### config.mk
export PLATFORM = asap7
export DESIGN_NAME = rr_arbiter_four
export DESIGN_NICKNAME = d
export VERILOG_FILES = /design/src/rtl/rr_arbiter_four_pkg.sv /design/src/rtl/rr_arbiter_four_pick4.sv /design/src/rtl/rr_arbiter_four.sv
export SDC_FILE = /design/constraint.sdc
export NUM_CORES = 1
export LEC_CHECK = 0
export BUFFER_PORTS_ARGS = -buffer_cell BUFx3_ASAP7_75t_R
export CORE_MARGIN = 1.5
export CORE_UTILIZATION = 28
export CORNER = BC
export DETAILED_ROUTE_END_ITERATION = 10
export PLACE_DENSITY_LB_ADDON = 0.2
export SLEW_MARGIN = 15
export SYNTH_ARGS = -nofsm -noshare
export SYNTH_HDL_FRONTEND = slang
export SYNTH_HIERARCHICAL = 1
export SYNTH_MINIMUM_KEEP_SIZE = 0
export SYNTH_SLANG_ARGS = --single-unit
### constraint.sdc
# times in ps, capacitances in fF
create_clock -name clk -period 180 [get_ports clk]
set_input_delay 27 -clock clk [delete_from_list [all_inputs] [get_ports clk]]
set_output_delay 27 -clock clk [all_outputs]
set_load 3 [all_outputs]
### src/rtl/rr_arbiter_four_pkg.sv
// Shared constants for the four-way round-robin arbiter: FSM encodings and one-hot/index mapping.
// Combinational helpers only; no state.
package rr_arbiter_four_pkg;

  localparam int NUM_REQ = 4;

  localparam logic [0:0] ST_IDLE  = 1'b0;
  localparam logic [0:0] ST_GRANT = 1'b1;

  localparam logic [3:0] OH_0 = 4'b0001;
  localparam logic [3:0] OH_1 = 4'b0010;
  localparam logic [3:0] OH_2 = 4'b0100;
  localparam logic [3:0] OH_3 = 4'b1000;

  localparam logic [1:0] IDX_0 = 2'd0;
  localparam logic [1:0] IDX_1 = 2'd1;
  localparam logic [1:0] IDX_2 = 2'd2;
  localparam logic [1:0] IDX_3 = 2'd3;

  function automatic logic [3:0] idx_to_oh(input logic [1:0] idx);
    logic [3:0] oh;
    oh = OH_0;
    case (idx)
      IDX_1:   oh = OH_1;
      IDX_2:   oh = OH_2;
      IDX_3:   oh = OH_3;
      default: oh = OH_0;
    endcase
    return oh;
  endfunction

endpackage

### src/rtl/rr_arbiter_four_pick4.sv
// Combinational rotating-priority picker: first set request at or after ptr, modulo 4.
// Zero latency; emits all-zero winner when no request is set.
module rr_pick4
  import rr_arbiter_four_pkg::*;
(
  input  logic [3:0] i_req,
  input  logic [1:0] i_ptr,
  output logic [3:0] o_win_oh,
  output logic [1:0] o_win_idx,
  output logic       o_any
);

  logic [7:0] w_dbl;
  logic [7:0] w_shift;
  logic [3:0] w_rot;
  logic [1:0] w_rot_idx;
  logic [1:0] w_win_idx;

  // Bit k of w_rot is requester (ptr + k) mod 4, so bit 0 is the highest priority.
  assign w_dbl   = {i_req, i_req};
  assign w_shift = w_dbl >> i_ptr;
  assign w_rot   = w_shift[3:0];

  always_comb begin
    w_rot_idx = IDX_0;
    if (w_rot[0])      w_rot_idx = IDX_0;
    else if (w_rot[1]) w_rot_idx = IDX_1;
    else if (w_rot[2]) w_rot_idx = IDX_2;
    else if (w_rot[3]) w_rot_idx = IDX_3;
  end

  assign w_win_idx = w_rot_idx + i_ptr;
  assign o_any     = |i_req;
  assign o_win_oh  = o_any ? idx_to_oh(w_win_idx) : 4'b0000;
  assign o_win_idx = o_any ? w_win_idx : IDX_0;

endmodule

### src/rtl/rr_arbiter_four.sv
// Four-way round-robin arbiter with release-on-done/drop/hold-timeout and one idle cycle between grants.
// Grant appears one cycle after request is sampled; owner holds until release, losers simply wait.
module rr_arbiter_four
  import rr_arbiter_four_pkg::*;
#(
  parameter int MAX_HOLD = 8,
  parameter int CNT_W    = 4
) (
  input  logic       clk,
  input  logic       rst,
  input  logic [3:0] req,
  input  logic       done,
  output logic [3:0] gnt,
  output logic [1:0] gnt_idx,
  output logic       gnt_valid,
  output logic       timeout,
  output logic       none
);

  logic [0:0]       r_state;
  logic [1:0]       r_ptr;
  logic [CNT_W-1:0] r_cnt;
  logic [3:0]       r_gnt;
  logic [1:0]       r_idx;
  logic             r_vld;
  logic             r_timeout;

  logic [3:0] w_win_oh;
  logic [1:0] w_win_idx;
  logic       w_any;
  logic       w_owner_req;
  logic       w_hold_exp;
  logic       w_release;

  rr_pick4 u_pick (
    .i_req     (req),
    .i_ptr     (r_ptr),
    .o_win_oh  (w_win_oh),
    .o_win_idx (w_win_idx),
    .o_any     (w_any)
  );

  assign w_owner_req = req[r_idx];
  assign w_hold_exp  = (MAX_HOLD != 0) && (r_cnt == CNT_W'(MAX_HOLD - 1));
  assign w_release   = done | ~w_owner_req | w_hold_exp;

  always_ff @(posedge clk or posedge rst) begin
    if (rst) begin
      r_state   <= ST_IDLE;
      r_ptr     <= IDX_0;
      r_cnt     <= '0;
      r_gnt     <= 4'b0000;
      r_idx     <= IDX_0;
      r_vld     <= 1'b0;
      r_timeout <= 1'b0;
    end else if (r_state == ST_IDLE) begin
      r_timeout <= 1'b0;
      if (w_any) begin
        r_state <= ST_GRANT;
        r_gnt   <= w_win_oh;
        r_idx   <= w_win_idx;
        r_vld   <= 1'b1;
        r_cnt   <= '0;
      end
    end else if (w_release) begin
      r_state   <= ST_IDLE;
      r_gnt     <= 4'b0000;
      r_idx     <= IDX_0;
      r_vld     <= 1'b0;
      r_ptr     <= r_idx + 2'd1;
      // Timer-only revocation is flagged; an explicit done or a drop wins.
      r_timeout <= w_hold_exp & ~done & w_owner_req;
    end else begin
      r_timeout <= 1'b0;
      if (r_cnt != {CNT_W{1'b1}}) r_cnt <= r_cnt + CNT_W'(1);
    end
  end

  assign gnt       = r_gnt;
  assign gnt_idx   = r_idx;
  assign gnt_valid = r_vld;
  assign timeout   = r_timeout;
  assign none      = (req == 4'b0000);

endmodule

After elaboration in Yosys (flattened, before gate mapping)
Index checks and enable logic that the tools add are counted.

Latch bits: 0. Input bits: 7. Word-level logic and storage cells: 57. Register bits after elaboration: 15. Memories kept: 0. Memory bits (read-only): 0. RAM bits: 0. Output and inout bits: 9.

Equal/unequal tests: 8. Shifts and indexed selects: 1. Bitwise gates (word level): 6. Reduce and logical (&&, ||, !) cells: 6. Muxes and demuxes: 25. Multipliers: 0. $add $sub $neg: 3. Div/mod/pow operators: 0. Magnitude comparators: 1.

Operators by type and width (number): 4-bit two-way mux (7); 2-bit two-way mux (7); 4-bit case mux with 3 select lines (1); 1-bit two-way mux (9); 8-bit by 2-bit >> shifter with 4-bit output (1); 4-bit by 1-bit adder with 4-bit output, second input constant (1); 2-bit == test, second input constant (2); 4-bit by 3-bit == test with 1-bit output, second input constant (1); 4-bit zero test (1); 2-bit by 1-bit != test with 1-bit output, second input constant (2); 4-bit != test, second input constant (1); 2-bit AND reduction (2); 4-bit OR reduction (1); 2-bit by 3-bit < comparator with 1-bit output, second input constant (1); 3-bit AND reduction (1); 2-bit by 1-bit adder with 2-bit output, second input constant (1); 2-bit adder (1); 1-bit AND (2); 1-bit binary-select mux with 2-bit select (1); 2-bit by 1-bit == test with 1-bit output, second input constant (1); 2-bit != test, second input constant (1); 1-bit NOT (2); 1-bit bitwise OR (2); 2-bit nonzero test (1).

Logic depth before layout (Yosys ltp)
Gate-level depths: netlist of run 1.

Depth after elaboration: 10. Gate-level depth with buffers: 7.

Hierarchy
The synthesis of run 1 kept the hierarchy.

By module, submodules not included: rr_arbiter_four (times used 1, area each 12.335 um^2, cells each 88); rr_pick4 (times used 1, area each 3.645 um^2, cells each 35).

Worst setup path after synthesis of run 1
No wires, ideal clock.

Path kind: register to register. Start: reg r_idx[1], in the netlist gnt_idx[1]. End: reg r_gnt[0], in the netlist gnt[0]. Path buffers: 1. Data arrival time: 170.6 ps. Path slack: 3.4 ps. Setup time: 5.9 ps. Cell stages (with the launch flop): 7. Path through: DFFASRHQNx1 AND2x2 AO21x2 AO22x2 AO21x1 BUFx6f OA211x2.

Cells in the longest elaborated chain, start to end: 7.

Ends and longest elaborated chain: from (decl) (line rr_arbiter_four.sv:24) `logic [1:0] r_idx;`; from (signal assigned) (line rr_arbiter_four.sv:61) `r_idx <= w_win_idx;`; 1-bit binary-select mux with 2-bit select (line rr_arbiter_four.sv:43) `assign w_owner_req = req[r_idx];`; 1-bit two-way mux (implied by the code) (line rr_arbiter_four.sv:43); 1-bit NOT (line rr_arbiter_four.sv:45) `assign w_release = done | ~w_owner_req | w_hold_exp;`; 1-bit bitwise OR (2 in a row) (line rr_arbiter_four.sv:45); 2-bit by 1-bit != test with 1-bit output (no line); 2-bit AND reduction (no line); to (signal assigned) (line rr_arbiter_four.sv:60) `r_gnt <= w_win_oh;`; to (decl) (line rr_arbiter_four.sv:23) `logic [3:0] r_gnt;`.

No other way between the ends. The select of a mux whose other input is x is not followed. A chain may end at the register's enable or synchronous reset.

Worst setup path in the final report of run 1
Start: reg r_idx[1], in the netlist gnt_idx[1]. End: reg r_gnt[3], in the netlist gnt[3].

The elaborated chain is that of the path after synthesis.

==> summary.txt, run 1 <==
Critical path
  • Critical Path Fanout Max: 9
  • Worst path cell trace: AND2x2 > AO21x2 > AO22x2 > AO21x2 > OA211x2
  • CP peak stage delay: 53 ps
  • CP bufs+invs: 0
  • Setup crit end kind: flop
  • Crit Path Class: flop to flop
  • Arr. time, crit path: 203 ps
  • Critical path's slowest cell: DFFASRHQNx1
  • Worst EP required: 208 ps
  • Worst setup SP type: flop
  • Most frequent CP cell: AO21x2
  • Gate family responsible for the most delay along the worst path: compound AO/OA/AOI/OAI gates

Routing
  • Vias per cell: 5.35
  • Post-route ant nets: 0
  • DRC viols: 0
  • Drt pass-1 iters: 2
  • Wirelength, routed: 298 um
  • WL/cell: 1.41 um
  • Via count: 1135
  • Initial DRC count: 13

Logic synthesis
  • Post-synth ARST share: 100%
  • Synthesized area: 16.0 um2
  • Share of the synthesized area in the top cell type: 35.6%
  • Post-synthesis simple-gate area fraction: 19.3%
  • Synth area leaders: DFFASRHQNx1 (36%), OA211x2 (8.0%), NAND2x1 (6.0%), INVx1 (5.5%), NOR2x1 (4.9%)
  • Main combinational cell family by area after synthesis: compound AO/OA/AOI/OAI gates
  • Seq/Total Area, Yosys: 35.6%
  • Adder-cell share of the synthesized area: 0%
  • Post-synthesis compound-gate area fraction: 30.2%
  • Syn. warnings: 33
  • Yosys top cell by area: DFFASRHQNx1
  • Post-Synthesis Cells: 123
  • XOR/XNOR Fraction of Synth Area: 1.00%
  • Post-synthesis cell type count: 31
  • Ys flop type: DFFASRHQNx1
  • Synthesized area per cell: 0.130 um2
  • Yosys reg bits: 15

Placed design
  • Cells after DPL: 208
  • Detailed Place HPWL: 246 um
  • I/O Buffers: 15
  • Final RePlAce weighted congestion: 0.511

Pwr
  • Tot Pwr: 0.756 mW
  • P_leak: 9.56 nW
  • Maximum vdd drop: 5.46 mV
  • Pwr Density: 38200 mW/mm2

Floorplan
  • Core ar.: 54.7 um2
  • Row cnt: 27
  • Starting Density: 29.2%
  • Die Y: 10.6 um
  • Die area: 111 um2
  • Die Wd: 10.6 um
  • Number of top-level pins: 16

STA
  • Fin crit period: 175 ps
  • Slew of the pin with the lowest slew margin: 91.0 ps
  • Final setup viols: 0
  • RSZ-0062 raised after global routing: no
  • Final Max Slew Viols: 0
  • Fin Setup TNS: 0 ps
  • Fmax: 5700 MHz
  • Slew HR: 71.5%
  • Fin Clk Skew: 1.87 ps
  • Hold Fails Final Rpt: 0
  • Fin crit share: 97.4%

Clock tree
  • Skew-Pair Late Insertion Delay: 32 ps
  • Setup Buffers After CTS: 0
  • Worst-case clock buffer depth: 2
  • Post-CTS sizing: 1
  • H-tree depth: 1
  • Hold bufs inserted after CTS: 0
  • CTS tree: done
  • Worst-path clk slew: 19 ps
  • Clk root buf: BUFx2
  • Num CTS Buffers: 3
  • Clock sink count: 15

Global route
  • Global-route wire length before repair: 518 um
  • GRT overflow: 0
  • Vias in the first global route: 1100
  • Global Route Usage Sum: 3.55%
  • Largest net degree at the start of global routing: 16

Worst hold path
  • HP Class: primary input to async pin

Layout
  • Synth-to-Final Area Change: 23.8%
  • Antenna Cells: 0
  • Fraction of layout instances using a drive strength above 1: 43.7%
  • Fillers: 291
  • Post-layout nets: 166
  • Non-filler instance count after layout: 212

Outcome
  • Status: completed

Run
  • Max_cap viols: 0
[cell type report]
type | count | area (um2) | share of cell area, %
clock buffer | 4 | 0.292 | 1.47
multi-input combinational | 74 | 8.09 | 40.9
timing repair buffer | 27 | 2.42 | 12.2
sequential | 15 | 5.69 | 28.7
inverter | 23 | 1.06 | 5.38
tie | 15 | 0.656 | 3.32
tap | 54 | 1.57 | 7.96
[metal layers]
layer	wire [um]	GRT usage [%]	up-vias
M1	-	-	460
M2	127	8.27	613
M3	139	6.47	50
M4	22	1.05	12
M5	10	1.50	0
M6	0	0	0
M7	0	0	-
[state kept, by name, summed over array words and instances, names as in the netlist]
register / cells
r_ptr: 2
gnt_valid: 1
timeout: 1
gnt: 4
gnt_idx: 2
r_cnt: 4
r_state: 1
[cells by family after synthesis]
family,count (synthesis)
AO/OA/AOI/OAI,39
other,1
flip-flops,15
buffers and inverters,33
XOR/XNOR,1
AND/OR/NAND/NOR,34
[Yosys cell counts (2+ instances only)]
cell type and count:
OR4x1 2, AOI22x1 2, NAND2x1 11, INVx2 2, AO21x2 2, OA21x2 6
BUFx3 3, AOI21x1 3, BUFx2 2, BUFx6f 4, INVx1 20, AO21x1 6
OA211x2 11, NOR2x1 9, AOI221x1 2, DFFASRHQNx1 15, OR3x1 2, OAI21x1 2
AND2x2 7
[power by group]
part / internal (mW) / switching, mW
combinational: 0.239 / 0.239
clock: 0.0296 / 0.0398
sequential: 0.167 / 0.0409
total: 0.435 / 0.320
[path summary, 6_finish.rpt]
kind | from | to | slack (ps) | cells after the start
worst max-delay path | gnt_idx[1] | gnt[3] | 5 | 5
worst min-delay path | rst | timeout | 12 | 2
worst max register to register | gnt_idx[1] | gnt[3] | 5 | 5
worst min register to register | r_ptr[1] | r_ptr[1] | 40 | 1
max in group asynchronous | rst | gnt_idx[0] | 152 | 2
min in group clk | done | r_cnt[0] | 29 | 5
[stage by stage]
| stage | hold WS (ps) | util (%) | area, um2 | worst slack [ps] |
|---|---|---|---|---|
| after floorplan | 32.5 | - | 16.6 | 3.42 |
| final | 12.5 | 36.2 | 19.8 | 4.62 |
| after detailed placement | 40.1 | 35.6 | 19.5 | -2.18 |
| after global routing | 13.5 | 36.2 | 19.8 | 1.18 |
| after global placement | 39.0 | 35.6 | 19.5 | -0.394 |
| after CTS | 12.3 | 36.2 | 19.8 | 5.44 |
[cell usage in the layout (no fill, tap or decap)]
master | synthesis | layout
BUFx3 | 3 | 26
INVx1 | 20 | 20
DFFASRHQNx1 | 15 | 15
TIEHIx1 | 1 | 15
NAND2x1 | 11 | 11
OA211x2 | 11 | 11
NOR2x1 | 9 | 9
AND2x2 | 7 | 7
OA21x2 | 6 | 6
AO21x1 | 6 | 5
BUFx2 | 2 | 4
AO21x2 | 2 | 3
AOI21x1 | 3 | 3
INVx2 | 2 | 2
AOI22x1 | 2 | 2
AOI221x1 | 2 | 2
OR3x1 | 2 | 2
OR4x1 | 2 | 2
OAI21x1 | 2 | 2
OR4x2 | 1 | 1
AO22x2 | 1 | 1
XOR2x2 | 1 | 1
OAI22x1 | 1 | 1
AO211x2 | 1 | 1
OR2x2 | 1 | 1
INVx3 | 1 | 1
NAND2x2 | 1 | 1
OA222x2 | 1 | 1
OA31x2 | 1 | 1
BUFx6f | 4 | 1
No activity file was read; power rests on OpenSTA's default activity.
==> run 2: changes to the inputs <==
Settings changed: SYNTH_HIERARCHICAL 1 to default, SYNTH_MINIMUM_KEEP_SIZE 0 to default.
==> run 2 against run 1 <==
Compared with the run above: synthesized cell count fell by 13%; flip-flop and latch count did not move; clock-buffer cell count did not move; clock power rose by 48%; combinational power fell by 9.4%; setup slack improved by 0.40 ps; maximum frequency rose by 0.23%; synthesized area fell by 11%; register-to-register slack barely moved; hold slack got worse by 1.3 ps; first-iteration DRC count rose by 62%; core utilization rose by 2.0 points; largest cell class unchanged; largest power group unchanged.
==> summary.txt, run 2 <==
Run
  • Max_cap viols: 0 (unchanged)

Pwr
  • Maximum vdd drop: 5.45 mV (-0.18%)
  • Pwr Density: 40300 mW/mm2 (+5.7%)
  • P_leak: 8.48 nW (-11%)

STA
  • Final Max Slew Viols: 0 (unchanged)
  • Slew of the pin with the lowest slew margin: 94.9 ps (+3.90 ps)
  • RSZ-0062 raised after global routing: no
  • Fin Setup TNS: 0 ps (unchanged)
  • Hold Fails Final Rpt: 0 (unchanged)
  • Slew HR: 70.3% (-1.2 points)
  • Fin crit period: 175 ps (-0.400 ps)
  • Final setup viols: 0 (unchanged)
  • Fmax: 5710 MHz (+0.23%)
  • Fin crit share: 97.2% (-0.22 points)
  • Fin Clk Skew: 2.57 ps (+0.691 ps)
  • Final worst slack: 5.02 ps (+0.401 ps)

Layout
  • Final Util: 38.2% (+2.0 points)
  • Most common cell after layout, fill and taps aside: BUFx3
  • Synth-to-Final Area Change: 28.9%
  • Antenna Cells: 0 (unchanged)
  • Fraction of layout instances using a drive strength above 1: 34.3% (-9.4 points)
  • Commonest non-fill, non-tap cells in the layout: BUFx3 (22), INVx1 (18), DFFASRHQNx1 (15), TIEHIx1 (15), AO21x1 (10)
  • Post-layout nets: 151 (-9.0%)

Critical path
  • Setup crit end kind: flop
  • Worst EP required: 202 ps (-6 ps)
  • Reg2reg start: gnt_idx[1]
  • Reg2reg end: r_cnt[1]
  • Critical Path Fanout Max: 5 (-4)
  • Cell depth of the worst flop-to-flop path: 6 (+1)
  • Arr. time, crit path: 197 ps (-6 ps)
  • R2R Setup Slk: 5 ps (about the same)
  • Crit Path Class: flop to flop
  • Worst setup SP type: flop

Clock tree
  • Skew-Pair Late Insertion Delay: 33 ps (about the same)
  • Worst-path clk slew: 21 ps (+2 ps)
  • Worst-case clock buffer depth: 2 (unchanged)
  • Setup Buffers After CTS: 0 (unchanged)
  • Clk root buf: BUFx2
  • CTS tree: done
  • H-tree depth: 1 (unchanged)
  • Num CTS Buffers: 3 (unchanged)
  • Clock sink count: 15 (unchanged)

Logic synthesis
  • Syn. warnings: 1 (-97%)
  • Most common cell in the netlist: INVx1
  • Seq/Total Area, Yosys: 40.2% (+4.6 points)
  • Ys flop type: DFFASRHQNx1
  • Post-Synthesis Cells: 107 (-13%)
  • Synth area leaders: DFFASRHQNx1 (40%), AO21x1 (6.8%), INVx1 (5.6%), AO32x1 (4.9%), NOR2x1 (4.9%)
  • Yosys top cell by area: DFFASRHQNx1
  • Synthesized area per cell: 0.132 um2 (+1.7%)
  • Post-synth ARST share: 100% (unchanged)
  • Yosys reg bits: 15 (unchanged)
  • Synth top cells by count: INVx1 (18), DFFASRHQNx1 (15), AO21x1 (11)
  • Post-synthesis cell type count: 29 (-6.5%)
  • Share of the synthesized area in the top cell type: 40.2% (+4.6 points)
  • Synthesized area: 14.1 um2 (-11%)

Worst hold path
  • HP Class: primary input to async pin

Placed design
  • Final RePlAce weighted congestion: 0.496 (-3.1%)
  • Pre-CTS setup slack: 2.95 ps (+5.12 ps)
  • I/O Buffers: 15 (unchanged)
  • Detailed Place HPWL: 227 um (-7.6%)

Routing
  • Wirelength, routed: 284 um (-4.7%)
  • Initial DRC count: 21 (+8)
  • WL/cell: 1.47 um (+4.7%)
  • M3 WL post-DR: 143 um (+2.9%)
  • DR WL M4: 22 um (unchanged)
  • Post-route ant nets: 0 (unchanged)
  • Drt pass-1 iters: 2 (unchanged)
  • Vias per cell: 5.68 (+6.2%)
  • DRC viols: 0 (unchanged)
  • M2 WL: 110 um (-13%)
  • Via count: 1097 (-3.3%)

Global route
  • Vias in the first global route: 1054 (-4.2%)
  • Global-route wire length before repair: 476 um (-8.1%)
  • Global Route Usage Sum: 3.67% (+0.13 points)
  • Largest net degree at the start of global routing: 16 (unchanged)
  • GRT overflow: 0 (unchanged)

Floorplan
  • Die area: 102 um2 (-8.3%)
  • Die Y: 10.1 um (-4.2%)
  • Starting Density: 29.6% (+0.42 points)
  • Core ar.: 47.7 um2 (-13%)
  • Die Wd: 10.1 um (-4.2%)
  • Row cnt: 25 (-7.4%)
  • Number of top-level pins: 16 (unchanged)

Outcome
  • Status: completed
## run 2: report_power, final
part / internal (mW) / total [mW] / switching [mW]
sequential: 0.171 / 0.199 / 0.0277
combinational: 0.214 / 0.433 / 0.219
clock: 0.0599 / 0.103 / 0.0436
## run 2: how the worst max path moves through the flow
| stage | from | endpoint | slack [ps] | cells past startpoint |
|---|---|---|---|---|
| final | gnt_idx[1] | r_cnt[1] | 5 | 6 |
| after global routing | gnt_idx[1] | r_cnt[1] | 0.2 | 6 |
| after CTS | gnt_idx[1] | r_cnt[1] | 4 | 6 |
| after detailed placement | gnt_idx[1] | gnt_idx[1] | 3 | 5 |
| after global placement | gnt_idx[1] | gnt_idx[1] | 6 | 5 |
| after floorplan | gnt_idx[1] | gnt_idx[1] | 6 | 6 |
## run 2: critical path, stage by stage, from the launching register on
cell and delay (ps):
DFFASRHQNx1 55, AND2x4 21, AO21x2 19, AO22x2 20
BUFx3 16, NAND2x1 12, OA211x2 21
## run 2: through the flow
stage | std cells | cell area [um2] | hold slack (ps) | total power [mW]
6_report | 193 | 18.2 | 11.2 | 0.735
5_1_grt | 193 | 18.2 | 12.1 | 0.766
4_1_cts | 193 | 18.2 | 11.1 | 0.742
3_5_place_dp | 189 | 17.8 | 45.4 | 0.637
3_3_place_gp | 189 | 17.8 | 45.2 | 0.636
2_1_floorplan | 121 | 14.8 | 32.5 | 0.536
## run 2: logic make-up after synthesis
logic type	synth area share, %
buf+inv	9.69
flops	40.2
compound gates	31.4
xor+xnor	1.13
simple gates	17.2
other cells	0.309
## run 2: repair_timing
action                     CTS  global route
hold buffers                 0             0
gates resized for setup      1             0
setup endpoints to repair    1             0
## run 2: cell type report
cell class / instances / area [um2]
clock buffer: 4 / 0.452
multi-input combinational: 67 / 7.06
fill: 248 / 29.5
inverter: 19 / 0.846
tie: 15 / 0.656
timing repair buffer: 23 / 2.07
tap: 50 / 1.46
sequential: 15 / 5.69
## run 2: metal layers
metal  vias up  share of wire [%]  track usage, %
M7           -                  0               0
M6           0                  0               0
M5           0                2.8            1.42
M4          14                7.7            1.09
M3          55                 50            7.64
M2         603                 39            7.63
M1         425                  -               -
==> run 3: changes to the inputs <==
Settings changed: PLACE_DENSITY from default to 0.47, PLACE_DENSITY_LB_ADDON 0.2 to default.
==> run 3 against run 2 <==
Compared with the run above: clock power shrank 31%; flip-flop and latch count is the same; total power shrank 3.8%; via count shrank 1.4%; register-to-register slack is essentially flat; critical path type unchanged; critical endpoint unchanged.
==> summary.txt, run 3 (synthesis gave the netlist of run 2 again) <==
Critical path
  • CP startpoint: gnt_idx[1]
  • Setup crit end kind: flop
  • Arr. time, crit path: 197 ps (about the same)
  • Worst setup path endpoint: r_cnt[1]
  • Reg2reg start: gnt_idx[1]
  • Critical Path Fanout Max: 5 (unchanged)
  • R2R Setup Slk: 4 ps (about the same)
  • Reg2reg end: r_cnt[1]
  • Worst EP required: 201 ps (about the same)
  • Crit Path Class: flop to flop
  • Cell depth of the worst flop-to-flop path: 6 (unchanged)
  • Worst setup SP type: flop

Routing
  • Via count: 1082 (-1.4%)
  • DRC viols: 0 (unchanged)
  • M2 WL: 129 um (+17%)
  • WL/cell: 1.50 um (+1.9%)
  • DR WL M4: 22 um (unchanged)
  • Drt pass-1 iters: 2 (unchanged)
  • M3 WL post-DR: 130 um (-9.1%)
  • Wirelength, routed: 291 um (+2.5%)
  • Post-route ant nets: 0 (unchanged)
  • Initial DRC count: 46 (+120%)
  • Vias per cell: 5.58 (-1.9%)

Floorplan
  • Core ar.: 47.7 um2 (unchanged)
  • Starting Density: 29.6% (unchanged)
  • Die area: 102 um2 (unchanged)
  • Die Wd: 10.1 um (unchanged)
  • Row cnt: 25 (unchanged)
  • Die Y: 10.1 um (unchanged)
  • Number of top-level pins: 16 (unchanged)

Placed design
  • I/O Buffers: 15 (unchanged)
  • Detailed Place HPWL: 231 um (+1.6%)
  • Final RePlAce weighted congestion: 0.490 (-1.2%)

Global route
  • Most Used Layer, Global Route: M2
  • Largest net degree at the start of global routing: 16 (unchanged)
  • Global-route wire length before repair: 470 um (-1.3%)
  • GRT overflow: 0 (unchanged)
  • Global Route Usage Sum: 3.66% (-0.013 points)
  • Vias in the first global route: 984 (-6.6%)
  • M2 Use GR: 8.72% (+1.1 points)
  • GR Layer Usage M4: 1.37% (+0.28 points)
  • GR Layer Usage M3: 6.38% (-1.3 points)

Clock tree
  • Worst-case clock buffer depth: 2 (unchanged)
  • Post-CTS sizing: 0 (-1)
  • Clock sink count: 15 (unchanged)
  • CTS tree: done
  • Num CTS Buffers: 3 (unchanged)
  • Worst-path clk slew: 21 ps (about the same)
  • Clk root buf: BUFx2
  • Setup Buffers After CTS: 0 (unchanged)
  • Hold bufs inserted after CTS: 0 (unchanged)
  • H-tree depth: 1 (unchanged)
  • Skew-Pair Late Insertion Delay: 32 ps (about the same)

Layout
  • Synth-to-Final Area Change: 28.3%
  • Commonest non-fill, non-tap cells in the layout: BUFx3 (23), INVx1 (18), DFFASRHQNx1 (15), TIEHIx1 (15), AO21x1 (10)
  • Post-layout nets: 152 (+0.66%)
  • Antenna Cells: 0 (unchanged)
  • Fillers: 260 (+4.8%)
  • Most common cell after layout, fill and taps aside: BUFx3
  • Fraction of layout instances using a drive strength above 1: 34.7% (+0.46 points)

STA
  • Slew of the pin with the lowest slew margin: 94.9 ps (-0.0785 ps)
  • Hold Worst Slack: 13.0 ps (+1.85 ps)
  • Fin Clk Skew: 2.81 ps (+0.243 ps)
  • Fin Setup TNS: 0 ps (unchanged)
  • Fin crit share: 97.8% (+0.63 points)
  • Hold Fails Final Rpt: 0 (unchanged)
  • Final setup viols: 0 (unchanged)
  • Slew HR: 70.4% (about the same)
  • RSZ-0062 raised after global routing: no
  • Fmax: 5680 MHz (-0.64%)
  • Fin crit period: 176 ps (+1.13 ps)
  • Final Max Slew Viols: 0 (unchanged)

Pwr
  • Tot Pwr: 0.707 mW (-3.8%)
  • Maximum vdd drop: 5.59 mV (+2.6%)
  • Pwr Density: 39000 mW/mm2 (-3.4%)
  • P_leak: 8.34 nW (-1.7%)

Run
  • Max_cap viols: 0 (unchanged)

Worst hold path
  • HP Class: primary input to async pin

Outcome
  • Status: completed
-- run 3: final cells by class --
| type | instances | area [um2] | share of cell area, % |
|---|---|---|---|
| well taps | 50 | 1.46 | 8.03 |
| multi-input cells | 67 | 7.06 | 38.9 |
| tie cells | 15 | 0.656 | 3.61 |
| flip-flops and latches | 15 | 5.69 | 31.3 |
| clock buffers | 4 | 0.292 | 1.61 |
| inverters | 19 | 0.846 | 4.66 |
| repair buffers | 24 | 2.16 | 11.9 |
-- run 3: critical path, stage by stage, from the launching register on --
cell and delay, ps:
DFFASRHQNx1 55, AND2x2 22, AO21x1 18, AO22x2 20, BUFx3 16, NAND2x1 12
OA211x2 21
-- run 3: metal layers --
metal,share of wire [%],up-vias
M5,2.7,0
M2,44,602
M6,0,0
M1,-,427
M7,0,-
M3,45,43
M4,7.6,10
-- run 3: worst min path at each step --
stage	startpoint	end	cells past startpoint
floorplan	rst	gnt[0]	1
global placement	r_cnt[1]	r_cnt[2]	1
detailed placement	r_cnt[1]	r_cnt[2]	1
CTS	rst	gnt_idx[1]	2
global route	rst	r_cnt[2]	2
finish	rst	r_cnt[0]	2
-- run 3: report_power, final --
part           switching (mW)  total, mW  internal [mW]  leakage, nW
Combinational           0.214      0.432          0.218         6.52
Clock                  0.0412     0.0709         0.0297        0.174
Sequential             0.0333      0.204          0.171         1.65
-- run 3: stage by stage --
| stage | area [um2] | setup slack, ps | util (%) | cells |
|---|---|---|---|---|
| finish | 18.2 | 3.88 | 38.0 | 194 |
| floorplan | 14.8 | 5.90 | - | 121 |
| global route | 18.2 | 1.11 | 38.0 | 194 |
| CTS | 18.1 | 1.09 | 38.0 | 194 |
| detailed placement | 17.8 | 3.54 | 37.4 | 190 |
| global placement | 17.8 | 5.68 | 37.4 | 190 |
